<file path="config.mk">
export PLATFORM = asap7
export DESIGN_NAME = hw_accel_frame_sequencer
export DESIGN_NICKNAME = d
export VERILOG_FILES = /design/src/rtl/hw_accel_seq_pkg.sv /design/src/rtl/hw_accel_seq_pulse_gen.sv /design/src/rtl/hw_accel_frame_sequencer.sv
export SDC_FILE = /design/constraint.sdc
export NUM_CORES = 1
export LEC_CHECK = 0
export BUFFER_PORTS_ARGS = -buffer_cell BUFx3_ASAP7_75t_R
export CAP_MARGIN = 20
export CORE_AREA = 1.5 1.5 12.3 12.5
export CORNER = TC
export CTS_CLUSTER_DIAMETER = 20
export CTS_CLUSTER_SIZE = 40
export DETAILED_ROUTE_END_ITERATION = 12
export DIE_AREA = 0 0 13.8 14
export PLACE_DENSITY_LB_ADDON = 0.25
export SYNTH_ARGS = -nofsm -noshare
export SYNTH_HDL_FRONTEND = slang
export SYNTH_SLANG_ARGS = --single-unit
</file>
<file path="constraint.sdc">
# times in ps, capacitances in fF
create_clock -name clk -period 300 [get_ports clk]
set_input_delay 60 -clock clk [delete_from_list [all_inputs] [get_ports clk]]
set_output_delay 60 -clock clk [all_outputs]
set_load 2 [all_outputs]
</file>
<file path="src/rtl/hw_accel_seq_pkg.sv">
// Shared types and default parameter values for the accelerator frame sequencer.
package hw_accel_seq_pkg;

  typedef enum logic [2:0] {
    ST_IDLE,
    ST_ARM,
    ST_XFER,
    ST_FRAME_END,
    ST_ABORT
  } seq_state_e;

  localparam int DEF_FRAME_WIDTH         = 640;
  localparam int DEF_FRAME_HEIGHT        = 480;
  localparam int DEF_DMA_TRANSFER_LENGTH = 1920;
  localparam int DEF_ARM_PULSE_CYCLES    = 4;
  localparam int DEF_SOFT_RST_CYCLES     = 16;
  localparam int DEF_TIMEOUT_CYCLES      = 1048576;

endpackage

</file>
<file path="src/rtl/hw_accel_seq_pulse_gen.sv">
// Fixed-length pulse timer: counts cycles while enabled and flags the last one.
module hw_accel_seq_pulse_gen #(
  parameter int CYCLES = 4
) (
  input  logic clk,
  input  logic rst,
  input  logic en_i,
  output logic done_o
);

  localparam int CNT_W = (CYCLES > 1) ? $clog2(CYCLES) : 1;
  localparam logic [CNT_W-1:0] LAST = CNT_W'(CYCLES - 1);
  localparam logic [CNT_W-1:0] ONE  = CNT_W'(1);

  logic [CNT_W-1:0] cnt_q, cnt_d;

  // Holds at LAST until the owner drops en_i, so the next pulse starts from zero.
  always_comb begin
    cnt_d = cnt_q;
    if (!en_i) begin
      cnt_d = '0;
    end else if (cnt_q != LAST) begin
      cnt_d = cnt_q + ONE;
    end
  end

  always_ff @(posedge clk) begin
    if (rst) begin
      cnt_q <= '0;
    end else begin
      cnt_q <= cnt_d;
    end
  end

  assign done_o = en_i && (cnt_q == LAST);

endmodule

</file>
<file path="src/rtl/hw_accel_frame_sequencer.sv">
// Frame sequencer: arms DMA write transfers, counts frames, watches for stalls
// and length errors, and flushes the accelerator on abort.
module hw_accel_frame_sequencer
  import hw_accel_seq_pkg::*;
#(
  parameter int FRAME_WIDTH         = DEF_FRAME_WIDTH,
  parameter int FRAME_HEIGHT        = DEF_FRAME_HEIGHT,
  parameter int DMA_TRANSFER_LENGTH = DEF_DMA_TRANSFER_LENGTH,
  parameter int ARM_PULSE_CYCLES    = DEF_ARM_PULSE_CYCLES,
  parameter int SOFT_RST_CYCLES     = DEF_SOFT_RST_CYCLES,
  parameter int TIMEOUT_CYCLES      = DEF_TIMEOUT_CYCLES
) (
  input  logic       clk,
  input  logic       rst,
  input  logic       cfg_start,
  input  logic       cfg_abort,
  input  logic [7:0] cfg_num_frames,
  input  logic       dma_rvalid,
  input  logic       dma_rready,
  input  logic       dma_wvalid,
  input  logic       dma_wlast,
  output logic       dma_init_done,
  output logic       accel_soft_rst,
  output logic       busy,
  output logic       frame_done,
  output logic [7:0] frame_count,
  output logic       err_timeout,
  output logic       err_len,
  output logic       irq
);

  localparam int XFERS_PER_FRAME = (FRAME_WIDTH * FRAME_HEIGHT) / DMA_TRANSFER_LENGTH;
  localparam int WORD_W = $clog2(DMA_TRANSFER_LENGTH + 1);
  localparam int XFER_W = $clog2(XFERS_PER_FRAME + 1);
  localparam int WD_W   = $clog2(TIMEOUT_CYCLES + 1);

  localparam logic [WORD_W-1:0] WORD_ONE  = WORD_W'(1);
  localparam logic [WORD_W-1:0] WORD_LEN  = WORD_W'(DMA_TRANSFER_LENGTH);
  localparam logic [XFER_W-1:0] XFER_ONE  = XFER_W'(1);
  localparam logic [XFER_W-1:0] XFER_LAST = XFER_W'(XFERS_PER_FRAME - 1);
  localparam logic [WD_W-1:0]   WD_ONE    = WD_W'(1);
  localparam logic [WD_W-1:0]   WD_LAST   = WD_W'(TIMEOUT_CYCLES - 1);

  seq_state_e        state_q, state_d;
  logic [WORD_W-1:0] word_q, word_d, beats;
  logic [XFER_W-1:0] xfer_q, xfer_d;
  logic [WD_W-1:0]   wd_q, wd_d;
  logic [7:0]        fcnt_q, fcnt_d;
  logic              err_to_q, err_to_d, err_len_q, err_len_d;
  logic              err_to_prev_q, err_len_prev_q;
  logic              irq_q, irq_d;
  logic              activity, arm_done, abort_done;

  hw_accel_seq_pulse_gen #(.CYCLES(ARM_PULSE_CYCLES)) u_arm_pulse (
    .clk    (clk),
    .rst    (rst),
    .en_i   (state_q == ST_ARM),
    .done_o (arm_done)
  );

  hw_accel_seq_pulse_gen #(.CYCLES(SOFT_RST_CYCLES)) u_abort_pulse (
    .clk    (clk),
    .rst    (rst),
    .en_i   (state_q == ST_ABORT),
    .done_o (abort_done)
  );

  assign activity = dma_wvalid | (dma_rvalid & dma_rready);

  always_comb begin
    state_d   = state_q;
    word_d    = word_q;
    xfer_d    = xfer_q;
    fcnt_d    = fcnt_q;
    err_to_d  = err_to_q;
    err_len_d = err_len_q;
    beats     = word_q + (dma_wvalid ? WORD_ONE : '0);
    wd_d      = (state_q != ST_XFER || activity) ? '0 : wd_q + WD_ONE;
    irq_d     = (state_q == ST_FRAME_END) | (err_len_q & ~err_len_prev_q)
              | (err_to_q & ~err_to_prev_q);

    case (state_q)
      ST_IDLE: begin
        if (cfg_start) begin
          fcnt_d    = '0;
          err_to_d  = 1'b0;
          err_len_d = 1'b0;
          word_d    = '0;
          xfer_d    = '0;
          state_d   = ST_ARM;
        end
      end
      ST_ARM: begin
        if (cfg_abort)     state_d = ST_ABORT;
        else if (arm_done) state_d = ST_XFER;
      end
      ST_XFER: begin
        // Abort beats wlast, and wlast beats the watchdog.
        if (cfg_abort) begin
          state_d = ST_ABORT;
        end else if (dma_wlast) begin
          if (beats != WORD_LEN) err_len_d = 1'b1;
          word_d = '0;
          wd_d   = '0;
          if (xfer_q == XFER_LAST) begin
            xfer_d  = '0;
            state_d = ST_FRAME_END;
          end else begin
            xfer_d  = xfer_q + XFER_ONE;
            state_d = ST_ARM;
          end
        end else begin
          if (dma_wvalid) word_d = word_q + WORD_ONE;
          if (!activity && wd_q == WD_LAST) begin
            err_to_d = 1'b1;
            state_d  = ST_ABORT;
          end
        end
      end
      ST_FRAME_END: begin
        fcnt_d = fcnt_q + 8'd1;
        if (cfg_abort)                                           state_d = ST_ABORT;
        else if (cfg_num_frames != 8'd0 && fcnt_d == cfg_num_frames) state_d = ST_IDLE;
        else                                                     state_d = ST_ARM;
      end
      ST_ABORT: begin
        word_d = '0;
        xfer_d = '0;
        if (abort_done) state_d = ST_IDLE;
      end
      default: state_d = ST_IDLE;
    endcase
  end

  always_ff @(posedge clk) begin
    if (rst) begin
      state_q        <= ST_IDLE;
      word_q         <= '0;
      xfer_q         <= '0;
      wd_q           <= '0;
      fcnt_q         <= '0;
      err_to_q       <= 1'b0;
      err_len_q      <= 1'b0;
      err_to_prev_q  <= 1'b0;
      err_len_prev_q <= 1'b0;
      irq_q          <= 1'b0;
    end else begin
      state_q        <= state_d;
      word_q         <= word_d;
      xfer_q         <= xfer_d;
      wd_q           <= wd_d;
      fcnt_q         <= fcnt_d;
      err_to_q       <= err_to_d;
      err_len_q      <= err_len_d;
      err_to_prev_q  <= err_to_q;
      err_len_prev_q <= err_len_q;
      irq_q          <= irq_d;
    end
  end

  assign dma_init_done  = (state_q == ST_ARM);
  assign accel_soft_rst = (state_q == ST_ABORT);
  assign busy           = (state_q != ST_IDLE);
  assign frame_done     = (state_q == ST_FRAME_END);
  assign frame_count    = fcnt_q;
  assign err_timeout    = err_to_q;
  assign err_len        = err_len_q;
  assign irq            = irq_q;

endmodule
</file>
==> results of run 1 <==
## worst register-to-register path, stage by stage, from the launching register on
cell      delay (ps)
DFFHQNx1          55
OR5x1             54
OR4x1             44
OR3x2             45
OR3x1             37
XOR2x2            36
AND2x4            18
## power breakdown
part | total (uW) | leakage [uW] | internal (uW) | switching [uW]
clock | 181 | 0.00201 | 91.6 | 89.2
sequential | 259 | 0.0136 | 255 | 4.11
combinational | 168 | 0.0421 | 80.0 | 87.7
## cells by family (layout without fill, tap and decap cells)
family / count (synthesis) / after routing / share of synthesized area, %
compound gates: 89 / 89 / 20.49
flops: 62 / 62 / 37.20
buf+inv: 56 / 136 / 5.941
simple gates: 159 / 159 / 30.03
xor+xnor: 19 / 19 / 6.331
## synthesized netlist by cell type, drive strengths merged
| library cell | count | area [um2] |
|---|---|---|
| DFFHQN | 62 | 18.08 |
| INV | 42 | 1.837 |
| OR3 | 38 | 3.339 |
| NAND2 | 31 | 2.712 |
| AND3 | 27 | 2.362 |
| AOI21 | 22 | 2.566 |
| AO21 | 19 | 1.662 |
| OA21 | 18 | 1.837 |
| OR4 | 15 | 1.531 |
| AND2 | 14 | 1.341 |
| BUF | 14 | 1.050 |
| NOR2 | 14 | 1.225 |
| OA211 | 11 | 1.283 |
| XNOR2 | 11 | 1.793 |
| OAI21 | 10 | 1.166 |
| OR2 | 10 | 0.8748 |
| XOR2 | 8 | 1.283 |
| AND4 | 3 | 0.3062 |
| AND5 | 3 | 0.3499 |
| AO221 | 2 | 0.2916 |
| AO22 | 2 | 0.2624 |
| AOI211 | 2 | 0.3499 |
| OR5 | 2 | 0.2333 |
| NAND3 | 1 | 0.1604 |
| NOR3 | 1 | 0.1604 |
| OA222 | 1 | 0.1750 |
| OA31 | 1 | 0.2187 |
| OAI22 | 1 | 0.1458 |
## flip-flops by register name (all words and copies together), names as in the netlist
signal / flops
u_arm_pulse.cnt_q: 2
err_len: 1
irq: 1
err_timeout: 1
state_q: 3
err_len_prev_q: 1
word_q: 11
wd_q: 21
xfer_q: 8
err_to_prev_q: 1
u_abort_pulse.cnt_q: 4
frame_count: 8
## layer usage
metal  track usage (%)  share of wire (%)  vias to the layer above
M5               1.615                2.2                        0
M3               10.72                 47                      127
M7                   0                  0                        -
M4               2.477                7.6                       19
M6                   0                  0                        0
M1                   -                  -                     1481
M2               13.39                 43                     1923
## cell type report
class	instances	share of cell area, %
Timing Repair Buffer	78	11.65
Sequential cell	62	30.88
Inverter	42	3.212
Multi-Input combinational cell	267	47.39
Tap cell	80	3.984
Clock inverter	2	0.2490
Clock buffer	14	2.639
## what timing repair did
item                       in CTS  in global routing
gates resized for setup         3                  2
setup endpoints to repair       3                  6
pin swaps                       1                  2
setup buffers                   5                  9
## how the worst min path moves through the flow
stage,end,slack [ps],depth (start not counted)
2_1_floorplan,xfer_q[4],51,1
3_3_place_gp,xfer_q[2],53,1
3_5_place_dp,xfer_q[4],53,1
4_1_cts,err_timeout,35,3
5_1_grt,err_timeout,35,3
6_report,err_timeout,37,3
## stage by stage
stage / util [%] / setup TNS [ps] / std cells / setup WS, ps / hold slack, ps
3_5_place_dp: 47.88 / -0.008910 / 516 / -0.008910 / 52.84
3_3_place_gp: 47.88 / 0 / 516 / 2.812 / 52.77
2_1_floorplan: - / -88.93 / 385 / -34.54 / 51.11
4_1_cts: 49.75 / 0 / 537 / 0.005246 / 34.58
6_report: 50.45 / 0 / 545 / 0.6748 / 36.62
5_1_grt: 50.45 / -12.38 / 545 / -7.620 / 34.64
==> metrics.txt, run 1 <==
# TYPE chip_impl_metric gauge
chip_impl_info{name="run_status",value="complete, no violations"} 1
chip_impl_metric{name="total_leakage_power",unit="uW"} 0.05770
chip_impl_info{name="worstReg2RegEnd",value="wd_q[18]"} 1
chip_impl_metric{name="cp_num_buf_inv",unit=""} 0
chip_impl_metric{name="finalNetCount",unit=""} 476
chip_impl_metric{name="dieWidth",unit="um"} 13.80
chip_impl_metric{name="clockBufferDepth",unit=""} 2
chip_impl_metric{name="timing_worst_slew_pin_value",unit="ps"} 86.30
chip_impl_metric{name="fp.dieH",unit="um"} 14
chip_impl_metric{name="ant_nets",unit=""} 0
chip_impl_metric{name="drcViolationCount",unit=""} 0
chip_impl_metric{name="yosys_warnings",unit=""} 1
chip_impl_info{name="worstHoldStart",value="cfg_start"} 1
chip_impl_metric{name="total_power",unit="uW"} 607.5
chip_impl_metric{name="fillerInstances",unit=""} 610
chip_impl_metric{name="post_synth.cell_area_avg",unit="um2"} 0.1262
chip_impl_info{name="timing.critical_path.from_type",value="flop"} 1
chip_impl_metric{name="track_usage",unit="%"} 5.757
chip_impl_metric{name="place_area",unit="um2"} 55.56
chip_impl_metric{name="first_iter_violations",unit=""} 77
chip_impl_metric{name="largest_net_degree_at_the_start_of_global_routing",unit=""} 22
chip_impl_metric{name="wire_length_of_the_first_global_routing_pass",unit="um"} 1497
chip_impl_info{name="slowest_stage",value="DFFHQNx1"} 1
chip_impl_metric{name="initial_core_utilization",unit="%"} 41.87
chip_impl_metric{name="area_of_all_sequential_standard_cells",unit="um2"} 18.08
chip_impl_metric{name="syn-instance-count",unit=""} 385
chip_impl_info{name="critical_path.top_delay_family",value="simple AND/OR/NAND/NOR gates"} 1
chip_impl_info{name="path_class",value="reg -> reg"} 1
chip_impl_info{name="setup_repair_after_global_routing_missed_its_margin",value="true"} 1
chip_impl_metric{name="wl_per_cell",unit="um"} 1.639
chip_impl_metric{name="total_count_of_max_transition_violations_in_the_final_report",unit=""} 0
chip_impl_metric{name="cts_hold_buf",unit=""} 0
chip_impl_metric{name="worstPathMaxFanout",unit=""} 6
chip_impl_metric{name="irDropWorstVdd",unit="mV"} 5.666
chip_impl_metric{name="fp.coreArea",unit="um2"} 116.1
chip_impl_metric{name="detailed_route_via_count",unit=""} 3550
chip_impl_metric{name="pwr_density_cell",unit="mW/mm2"} 10370
chip_impl_metric{name="critical-path-max-stage-delay",unit="ps"} 55
chip_impl_info{name="timing.critical_path.to_type",value="flop"} 1
chip_impl_metric{name="number_of_global_route_vias_before_repair",unit=""} 3292
chip_impl_info{name="crit_path_cell_trace",value="OR5x1, OR4x1, OR3x2, OR3x1, XOR2x2, AND2x4"} 1
chip_impl_metric{name="setup_viol_count_final",unit=""} 0
chip_impl_metric{name="final_design_instance_area_without_fill",unit="um2"} 58.55
chip_impl_metric{name="post_synth_num_cell_types",unit=""} 32
chip_impl_info{name="worstHoldPathType",value="in -> reg"} 1
chip_impl_metric{name="last_weighted_congestion_value_of_the_routability_driven_placer",unit=""} 0.5427
chip_impl_metric{name="cts_inserted_buffers",unit=""} 9
chip_impl_metric{name="syn2layout_area_growth",unit="%"} 20.49
chip_impl_metric{name="drt-total-wl",unit="um"} 893
chip_impl_metric{name="synth_seq_area_share",unit="%"} 37.20
chip_impl_metric{name="placement.io_buffers",unit=""} 30
chip_impl_metric{name="detailedRoute.firstPassIterationCount",unit=""} 4
chip_impl_metric{name="insertion_delay",unit="ps"} 61
chip_impl_metric{name="fmax",unit="MHz"} 3341
chip_impl_metric{name="route.layer.m2.wl",unit="um"} 385
chip_impl_metric{name="layout_worst_path_cycle_share",unit="%"} 99.78
chip_impl_metric{name="worst_setup_hold_path_clk_slew",unit="ps"} 21
chip_impl_metric{name="wl_m4",unit="um"} 68
chip_impl_metric{name="fin_crit",unit="ps"} 299.3
chip_impl_metric{name="vias_per_cell",unit=""} 6.514
chip_impl_metric{name="skew",unit="ps"} 3.826
chip_impl_info{name="tritoncts",value="done"} 1
chip_impl_metric{name="r2r_setup_slack",unit="ps"} 0.7
chip_impl_metric{name="final_layout_size_suffix_gt1_share",unit="%"} 36.56
chip_impl_metric{name="multiInputGateArea",unit="um2"} 27.75
chip_impl_metric{name="grt-ovfl-total",unit=""} 0
chip_impl_metric{name="synth.net_count",unit=""} 401
chip_impl_metric{name="cell_depth_of_the_worst_flop_to_flop_path",unit=""} 6
chip_impl_metric{name="antenna_cells_inserted",unit=""} 0
chip_impl_metric{name="tritoncts_num_sinks",unit=""} 62
chip_impl_metric{name="relSlewSlack",unit="%"} 73.03
chip_impl_info{name="layout.cells.most_common",value="BUFx3"} 1
chip_impl_metric{name="max_cap_violations",unit=""} 0
chip_impl_metric{name="floorplan.rows",unit=""} 40
chip_impl_info{name="regToRegStartpoint",value="wd_q[4]"} 1
chip_impl_metric{name="place_hpwl",unit="um"} 672.1
chip_impl_metric{name="syn_area",unit="um2"} 48.60
chip_impl_metric{name="worstPathRequired",unit="ps"} 350
chip_impl_metric{name="timing.final.hold_violations",unit=""} 0
chip_impl_metric{name="critical_path_depth",unit=""} 6
chip_impl_metric{name="critical_path_arrival",unit="ps"} 349
chip_impl_info{name="worst_setup_path_startpoint",value="wd_q[4]"} 1
chip_impl_metric{name="io-pin-count",unit=""} 31
chip_impl_metric{name="m3RoutedLength",unit="um"} 419
chip_impl_info{name="crit_path_end",value="wd_q[18]"} 1
chip_impl_metric{name="cts_htree_levels",unit=""} 3
chip_impl_info{name="most-common-layout-cells",value="BUFx3 (78), DFFHQNx1 (62), INVx1 (40)"} 1
chip_impl_info{name="clock_tree.root_cell",value="BUFx4"} 1
chip_impl_metric{name="synth-seq-cells",unit=""} 62
chip_impl_metric{name="dieArea",unit="um2"} 193.2
No activity file was read; power rests on OpenSTA's default activity.
==> run 2, diff against run 1 <==
Settings changed: CELL_PAD_IN_SITES_DETAIL_PLACEMENT from default to 1, CELL_PAD_IN_SITES_GLOBAL_PLACEMENT from default to 1.
==> metrics.txt, run 2 (synthesized netlist as in run 1, its figures left out) <==
# TYPE chip_impl_metric gauge
chip_impl_info{name="slowest_stage",value="DFFHQNx1"} 1
chip_impl_metric{name="pwr_density_cell",unit="mW/mm2"} 10320
chip_impl_metric{name="worstPathMaxFanout",unit=""} 3
chip_impl_metric{name="critical-path-max-stage-delay",unit="ps"} 55
chip_impl_info{name="registers.top_by_ff_count",value="wd_q"} 1
chip_impl_metric{name="cell_depth_of_the_worst_flop_to_flop_path",unit=""} 6
chip_impl_metric{name="fp.coreArea",unit="um2"} 116.1
chip_impl_metric{name="drt-total-wl",unit="um"} 1003
chip_impl_metric{name="ant_nets",unit=""} 0
chip_impl_metric{name="setup_viol_count_final",unit=""} 0
chip_impl_metric{name="fmax",unit="MHz"} 3367
chip_impl_metric{name="worstPathRequired",unit="ps"} 352
chip_impl_metric{name="antenna_cells_inserted",unit=""} 0
chip_impl_info{name="worstReg2RegEnd",value="wd_q[18]"} 1
chip_impl_info{name="clock_tree.root_cell",value="BUFx4"} 1
chip_impl_info{name="timing.critical_path.from_type",value="flop"} 1
chip_impl_metric{name="io-pin-count",unit=""} 31
chip_impl_metric{name="max_reg_flops",unit=""} 21
chip_impl_info{name="tritoncts",value="done"} 1
chip_impl_metric{name="wire_length_of_the_first_global_routing_pass",unit="um"} 1623
chip_impl_metric{name="total_power",unit="uW"} 609.9
chip_impl_metric{name="final_layout_size_suffix_gt1_share",unit="%"} 37.61
chip_impl_metric{name="total_count_of_max_transition_violations_in_the_final_report",unit=""} 0
chip_impl_info{name="setup_repair_after_global_routing_missed_its_margin",value="true"} 1
chip_impl_metric{name="first_iter_violations",unit=""} 57
chip_impl_info{name="path_class",value="reg -> reg"} 1
chip_impl_metric{name="layout_worst_path_cycle_share",unit="%"} 98.99
chip_impl_metric{name="place_hpwl",unit="um"} 754.7
chip_impl_info{name="run_status",value="complete, no violations"} 1
chip_impl_metric{name="placement.io_buffers",unit=""} 30
chip_impl_metric{name="detailed_route_via_count",unit=""} 3619
chip_impl_metric{name="timing.final.hold_violations",unit=""} 0
chip_impl_info{name="min_delay_worst_endpoint",value="err_timeout"} 1
chip_impl_metric{name="power.share.sequential",unit="%"} 42.7
chip_impl_metric{name="floorplan.rows",unit=""} 40
chip_impl_metric{name="relSlewSlack",unit="%"} 73.31
chip_impl_metric{name="dieArea",unit="um2"} 193.2
chip_impl_metric{name="fin_crit",unit="ps"} 297.0
chip_impl_metric{name="critical_path_arrival",unit="ps"} 349
chip_impl_metric{name="track_usage",unit="%"} 6.427
chip_impl_metric{name="holdPathStages",unit=""} 3
chip_impl_info{name="worstHoldPathType",value="in -> reg"} 1
chip_impl_metric{name="tns",unit="ps"} 0
chip_impl_metric{name="r2r_setup_slack",unit="ps"} 3
chip_impl_info{name="reg.largest.list",value="wd_q: 21 flops, word_q: 11 flops"} 1
chip_impl_metric{name="finalNetCount",unit=""} 479
chip_impl_info{name="timing.critical_path.to_type",value="flop"} 1
chip_impl_metric{name="fp.dieH",unit="um"} 14
chip_impl_metric{name="cts_htree_levels",unit=""} 3
chip_impl_metric{name="grt-ovfl-total",unit=""} 0
chip_impl_metric{name="number_of_global_route_vias_before_repair",unit=""} 3517
chip_impl_metric{name="wl_per_cell",unit="um"} 1.830
chip_impl_metric{name="cts_hold_buf",unit=""} 0
chip_impl_metric{name="total_switching_power",unit="uW"} 183.2
chip_impl_metric{name="drcViolationCount",unit=""} 0
chip_impl_metric{name="timing_worst_slew_pin_value",unit="ps"} 85.40
chip_impl_metric{name="initial_core_utilization",unit="%"} 41.87
chip_impl_metric{name="detailedRoute.firstPassIterationCount",unit=""} 4
chip_impl_metric{name="last_weighted_congestion_value_of_the_routability_driven_placer",unit=""} 0.5325
chip_impl_metric{name="total_leakage_power",unit="uW"} 0.05905
chip_impl_info{name="most-common-layout-cells",value="BUFx3 (78), DFFHQNx1 (61), INVx1 (38)"} 1
chip_impl_metric{name="dieWidth",unit="um"} 13.80
chip_impl_info{name="worstHoldStart",value="cfg_start"} 1
chip_impl_metric{name="clockBufferDepth",unit=""} 2
chip_impl_metric{name="power_switching_share",unit="%"} 30.05
chip_impl_metric{name="timing.hold.ws",unit="ps"} 34.50
chip_impl_metric{name="insertion_delay",unit="ps"} 63
chip_impl_metric{name="finish.utilization",unit="%"} 50.90
chip_impl_metric{name="cts_inserted_buffers",unit=""} 9
chip_impl_info{name="regToRegStartpoint",value="wd_q[0]"} 1
chip_impl_metric{name="skew",unit="ps"} 3.753
chip_impl_metric{name="share_clk_of_total_power",unit="%"} 30.6
chip_impl_info{name="crit_path_cell_trace",value="OR5x1, OR4x1, OR3x2, OR3x1, XOR2x2, AND2x4"} 1
chip_impl_metric{name="tritoncts_num_sinks",unit=""} 62
chip_impl_metric{name="comb_power_share",unit="%"} 26.7
chip_impl_metric{name="largest_net_degree_at_the_start_of_global_routing",unit=""} 22
chip_impl_metric{name="worst_setup_hold_path_clk_slew",unit="ps"} 22
chip_impl_metric{name="internal_power",unit="uW"} 426.6
chip_impl_metric{name="vias_per_cell",unit=""} 6.604
chip_impl_metric{name="irDropWorstVdd",unit="mV"} 4.053
chip_impl_metric{name="syn2layout_area_growth",unit="%"} 21.57
chip_impl_metric{name="max_cap_violations",unit=""} 0
chip_impl_info{name="layout.cells.most_common",value="BUFx3"} 1
-- run 2: cell types whose count changed in the layout (fill, tap and decap cells not counted), sizes merged --
cell	change
BUF	+3
-- run 2: final cells by class --
type	count	area (um2)
clock buffer	14	1.589
clock inverter	2	0.1458
fill	820	56.98
inverter	42	1.895
multi-input combinational	267	27.76
sequential	62	18.09
tap	80	2.333
timing repair buffer	81	7.261
-- run 2: routing by layer --
| metal | vias to the layer above | routed length [um] | share of wire, % | GRT usage (%) |
|---|---|---|---|---|
| M7 | - | 0 | 0 | 0 |
| M6 | 0 | 0 | 0 | 0 |
| M5 | 0 | 32 | 3.2 | 2.328 |
| M4 | 32 | 51 | 5.1 | 2.155 |
| M3 | 100 | 488 | 49 | 12.59 |
| M2 | 2002 | 431 | 43 | 14.34 |
| M1 | 1485 | - | - | - |
-- run 2: worst max-delay path by stage --
stage | startpoint | to | slack (ps) | depth (start not counted)
after floorplan | wd_q[0] | wd_q[18] | -35 | 7
after global placement | wd_q[4] | wd_q[18] | 2 | 6
after detailed placement | wd_q[3] | wd_q[18] | -3 | 6
after CTS | state_q[1] | dma_init_done | -6 | 4
after global routing | state_q[1] | dma_init_done | -6 | 4
final | wd_q[0] | wd_q[18] | 3 | 6
-- run 2: repair_timing --
action	in CTS	in global routing
endpoints found under the setup margin	4	6
pin swaps	1	9
setup buffers	4	9
resized for setup	2	6
hold endpoints to repair	0	0
-- run 2: stage by stage --
step | cell area (um2) | instances | setup WS [ps]
detailed placement | 55.83 | 519 | -2.737
finish | 59.08 | 548 | 3.017
global placement | 55.83 | 519 | 1.641
global route | 59.08 | 548 | -5.993
floorplan | 48.61 | 385 | -34.54
CTS | 58.00 | 539 | -6.015
-- run 2: power groups by stage --
stage | logic (uW) | clock network (uW) | registers [uW]
after floorplan | 104 | 0 | 271
after global placement | 146 | 0 | 272
after detailed placement | 147 | 0 | 272
after CTS | 156 | 190 | 260
after global routing | 170 | 200 | 260
final | 163 | 187 | 260
-- run 2: worst max-delay path: cells and delay by family (launching register included) --
family / cells / cell delay (ps)
xor+xnor: 1 / 36
simple gates: 5 / 195
flops: 1 / 55
==> run 3, diff against run 2 <==
Settings changed: CORE_AREA 1.5 1.5 12.3 12.5 to 1 1 11.8 12, DIE_AREA 0 0 13.8 14 to 0 0 12.8 13.
==> metrics.txt, run 3 (synthesized netlist as in run 1, its figures left out) <==
# TYPE chip_impl_metric gauge
chip_impl_metric{name="insertion_delay",unit="ps"} 62
chip_impl_info{name="timing.critical_path.from_type",value="flop"} 1
chip_impl_metric{name="worst_setup_hold_path_clk_slew",unit="ps"} 23
chip_impl_metric{name="vias_per_cell",unit=""} 6.548
chip_impl_info{name="layout.cells.most_common",value="BUFx3"} 1
chip_impl_info{name="worstHoldPathType",value="in -> reg"} 1
chip_impl_metric{name="syn2layout_area_growth",unit="%"} 22.53
chip_impl_metric{name="fin_crit",unit="ps"} 304.0
chip_impl_metric{name="m3RoutedLength",unit="um"} 485
chip_impl_metric{name="place_hpwl",unit="um"} 735.8
chip_impl_metric{name="fp.coreArea",unit="um2"} 116.1
chip_impl_metric{name="drcViolationCount",unit=""} 0
chip_impl_metric{name="detailedRoute.firstPassIterationCount",unit=""} 4
chip_impl_metric{name="track_usage",unit="%"} 7.577
chip_impl_info{name="setup_repair_after_global_routing_missed_its_margin",value="true"} 1
chip_impl_metric{name="post-route-worst-setup-slack",unit="ps"} -4.015
chip_impl_metric{name="worstPathMaxFanout",unit=""} 4
chip_impl_metric{name="tritoncts_num_sinks",unit=""} 62
chip_impl_metric{name="critical_path_arrival",unit="ps"} 356
chip_impl_metric{name="placement.io_buffers",unit=""} 30
chip_impl_metric{name="max_reg_flops",unit=""} 21
chip_impl_info{name="tritoncts",value="done"} 1
chip_impl_metric{name="relSlewSlack",unit="%"} 73.26
chip_impl_metric{name="io-pin-count",unit=""} 31
chip_impl_metric{name="share_clk_of_total_power",unit="%"} 35.2
chip_impl_metric{name="cts_hold_buf",unit=""} 0
chip_impl_info{name="path_class",value="reg -> reg"} 1
chip_impl_info{name="run_status",value="finished with violations"} 1
chip_impl_metric{name="cts_inserted_buffers",unit=""} 9
chip_impl_metric{name="initial_core_utilization",unit="%"} 41.87
chip_impl_metric{name="final_layout_size_suffix_gt1_share",unit="%"} 37.53
chip_impl_metric{name="total_power",unit="uW"} 657.3
chip_impl_metric{name="placed_cells_incl_taps",unit=""} 517
chip_impl_metric{name="timing.hold.ws",unit="ps"} 35.27
chip_impl_metric{name="timing.final.hold_violations",unit=""} 0
chip_impl_metric{name="fp.dieH",unit="um"} 13
chip_impl_metric{name="finish.utilization",unit="%"} 51.31
chip_impl_metric{name="first_iter_violations",unit=""} 90
chip_impl_metric{name="ant_nets",unit=""} 0
chip_impl_metric{name="drt-total-wl",unit="um"} 989
chip_impl_metric{name="pwr_density_cell",unit="mW/mm2"} 11040
chip_impl_metric{name="wl_m4",unit="um"} 55
chip_impl_metric{name="r2r_setup_slack",unit="ps"} -4
chip_impl_info{name="clock_tree.root_cell",value="BUFx4"} 1
chip_impl_metric{name="final_design_instance_area_without_fill",unit="um2"} 59.54
chip_impl_metric{name="max_cap_violations",unit=""} 0
chip_impl_metric{name="worstPathRequired",unit="ps"} 352
chip_impl_metric{name="final_cells",unit=""} 549
chip_impl_metric{name="timing_worst_slew_pin_value",unit="ps"} 85.56
chip_impl_metric{name="total_switching_power",unit="uW"} 183.8
chip_impl_metric{name="irDropWorstVdd",unit="mV"} 4.573
chip_impl_metric{name="place_area",unit="um2"} 55.77
chip_impl_metric{name="finalNetCount",unit=""} 480
chip_impl_metric{name="holdPathStages",unit=""} 3
chip_impl_metric{name="fillerInstances",unit=""} 806
chip_impl_info{name="violations",value="negative setup slack"} 1
chip_impl_metric{name="cell_depth_of_the_worst_flop_to_flop_path",unit=""} 6
chip_impl_metric{name="largest_net_degree_at_the_start_of_global_routing",unit=""} 22
chip_impl_metric{name="wl_per_cell",unit="um"} 1.801
chip_impl_metric{name="dieArea",unit="um2"} 166.4
chip_impl_metric{name="skew",unit="ps"} 4.289
chip_impl_metric{name="layout_worst_path_cycle_share",unit="%"} 101.3
chip_impl_metric{name="total_leakage_power",unit="uW"} 0.05999
chip_impl_metric{name="cts_htree_levels",unit=""} 3
chip_impl_metric{name="fmax",unit="MHz"} 3289
chip_impl_metric{name="number_of_global_route_vias_before_repair",unit=""} 3547
chip_impl_metric{name="antenna_cells_inserted",unit=""} 0
chip_impl_metric{name="setup_viol_count_final",unit=""} 2
chip_impl_metric{name="dieWidth",unit="um"} 12.80
chip_impl_metric{name="power.share.sequential",unit="%"} 39.5
chip_impl_metric{name="floorplan.rows",unit=""} 40
chip_impl_metric{name="wire_length_of_the_first_global_routing_pass",unit="um"} 1626
chip_impl_metric{name="detailed_route_via_count",unit=""} 3595
chip_impl_info{name="timing.critical_path.to_type",value="flop"} 1
chip_impl_info{name="reg.largest.list",value="wd_q: 21 flops, word_q: 11 flops"} 1
chip_impl_metric{name="comb_power_share",unit="%"} 25.3
chip_impl_metric{name="power_switching_share",unit="%"} 27.96
chip_impl_info{name="most-common-layout-cells",value="BUFx3 (79), DFFHQNx1 (61), INVx1 (39)"} 1
chip_impl_metric{name="last_weighted_congestion_value_of_the_routability_driven_placer",unit=""} 0.5377
chip_impl_metric{name="internal_power",unit="uW"} 473.5
chip_impl_metric{name="grt-ovfl-total",unit=""} 0
chip_impl_metric{name="route.layer.m2.wl",unit="um"} 420
chip_impl_info{name="registers.top_by_ff_count",value="wd_q"} 1
chip_impl_metric{name="clockBufferDepth",unit=""} 2
chip_impl_metric{name="total_count_of_max_transition_violations_in_the_final_report",unit=""} 0
[run 3: cell count changes in the layout (fill, tap and decap cells not counted), sizes merged]
cell and change:
BUF +3, INV -2
[run 3: area by class of cell]
class | count | area (um2) | share of cell area, %
timing repair buffer | 82 | 7.348 | 12.34
tap | 80 | 2.333 | 3.918
multi-input combinational | 267 | 27.64 | 46.43
clock buffer | 16 | 2.231 | 3.746
sequential | 62 | 18.09 | 30.39
inverter | 42 | 1.895 | 3.183
[run 3: path summary, 6_finish.rpt]
check,startpoint,endpoint
worst min-delay path,cfg_start,err_timeout
worst max-delay path,wd_q[4],wd_q[18]
worst min register to register,xfer_q[2],xfer_q[2]
worst max register to register,wd_q[4],wd_q[18]
[run 3: power groups by stage]
stage / sequential [uW] / combinational (uW) / clock (uW)
finish: 260 / 166 / 231
global route: 260 / 173 / 243
CTS: 259 / 157 / 234
detailed placement: 272 / 147 / 0
global placement: 272 / 146 / 0
floorplan: 271 / 104 / 0
[run 3: what timing repair did]
action,in CTS,in global routing
setup buffers,7,9
resized for setup,2,4
setup endpoints to repair,8,14
pin swaps,10,4
[run 3: worst max-delay path, stage by stage, from the launching register on]
cell	delay, ps
DFFHQNx1	56
OR5x1	60
OR4x1	45
OR3x2	43
OR3x1	35
XOR2x2	36
AND2x4	18
[run 3: metal layers]
layer / track usage [%] / vias up / part of all wire [%]
M1: - / 1488 / -
M2: 17.31 / 1978 / 42
M3: 14.79 / 100 / 49
M4: 2.249 / 29 / 5.6
M5: 2.661 / 0 / 2.8
M6: 0 / 0 / 0
M7: 0 / - / 0
[run 3: through the flow]
step	TNS [ps]	setup slack, ps
detailed placement	-55.40	-17.88
floorplan	-88.93	-34.54
finish	-7.998	-4.015
global route	-53.80	-14.79
global placement	-22.66	-10.38
CTS	-34.08	-10.67
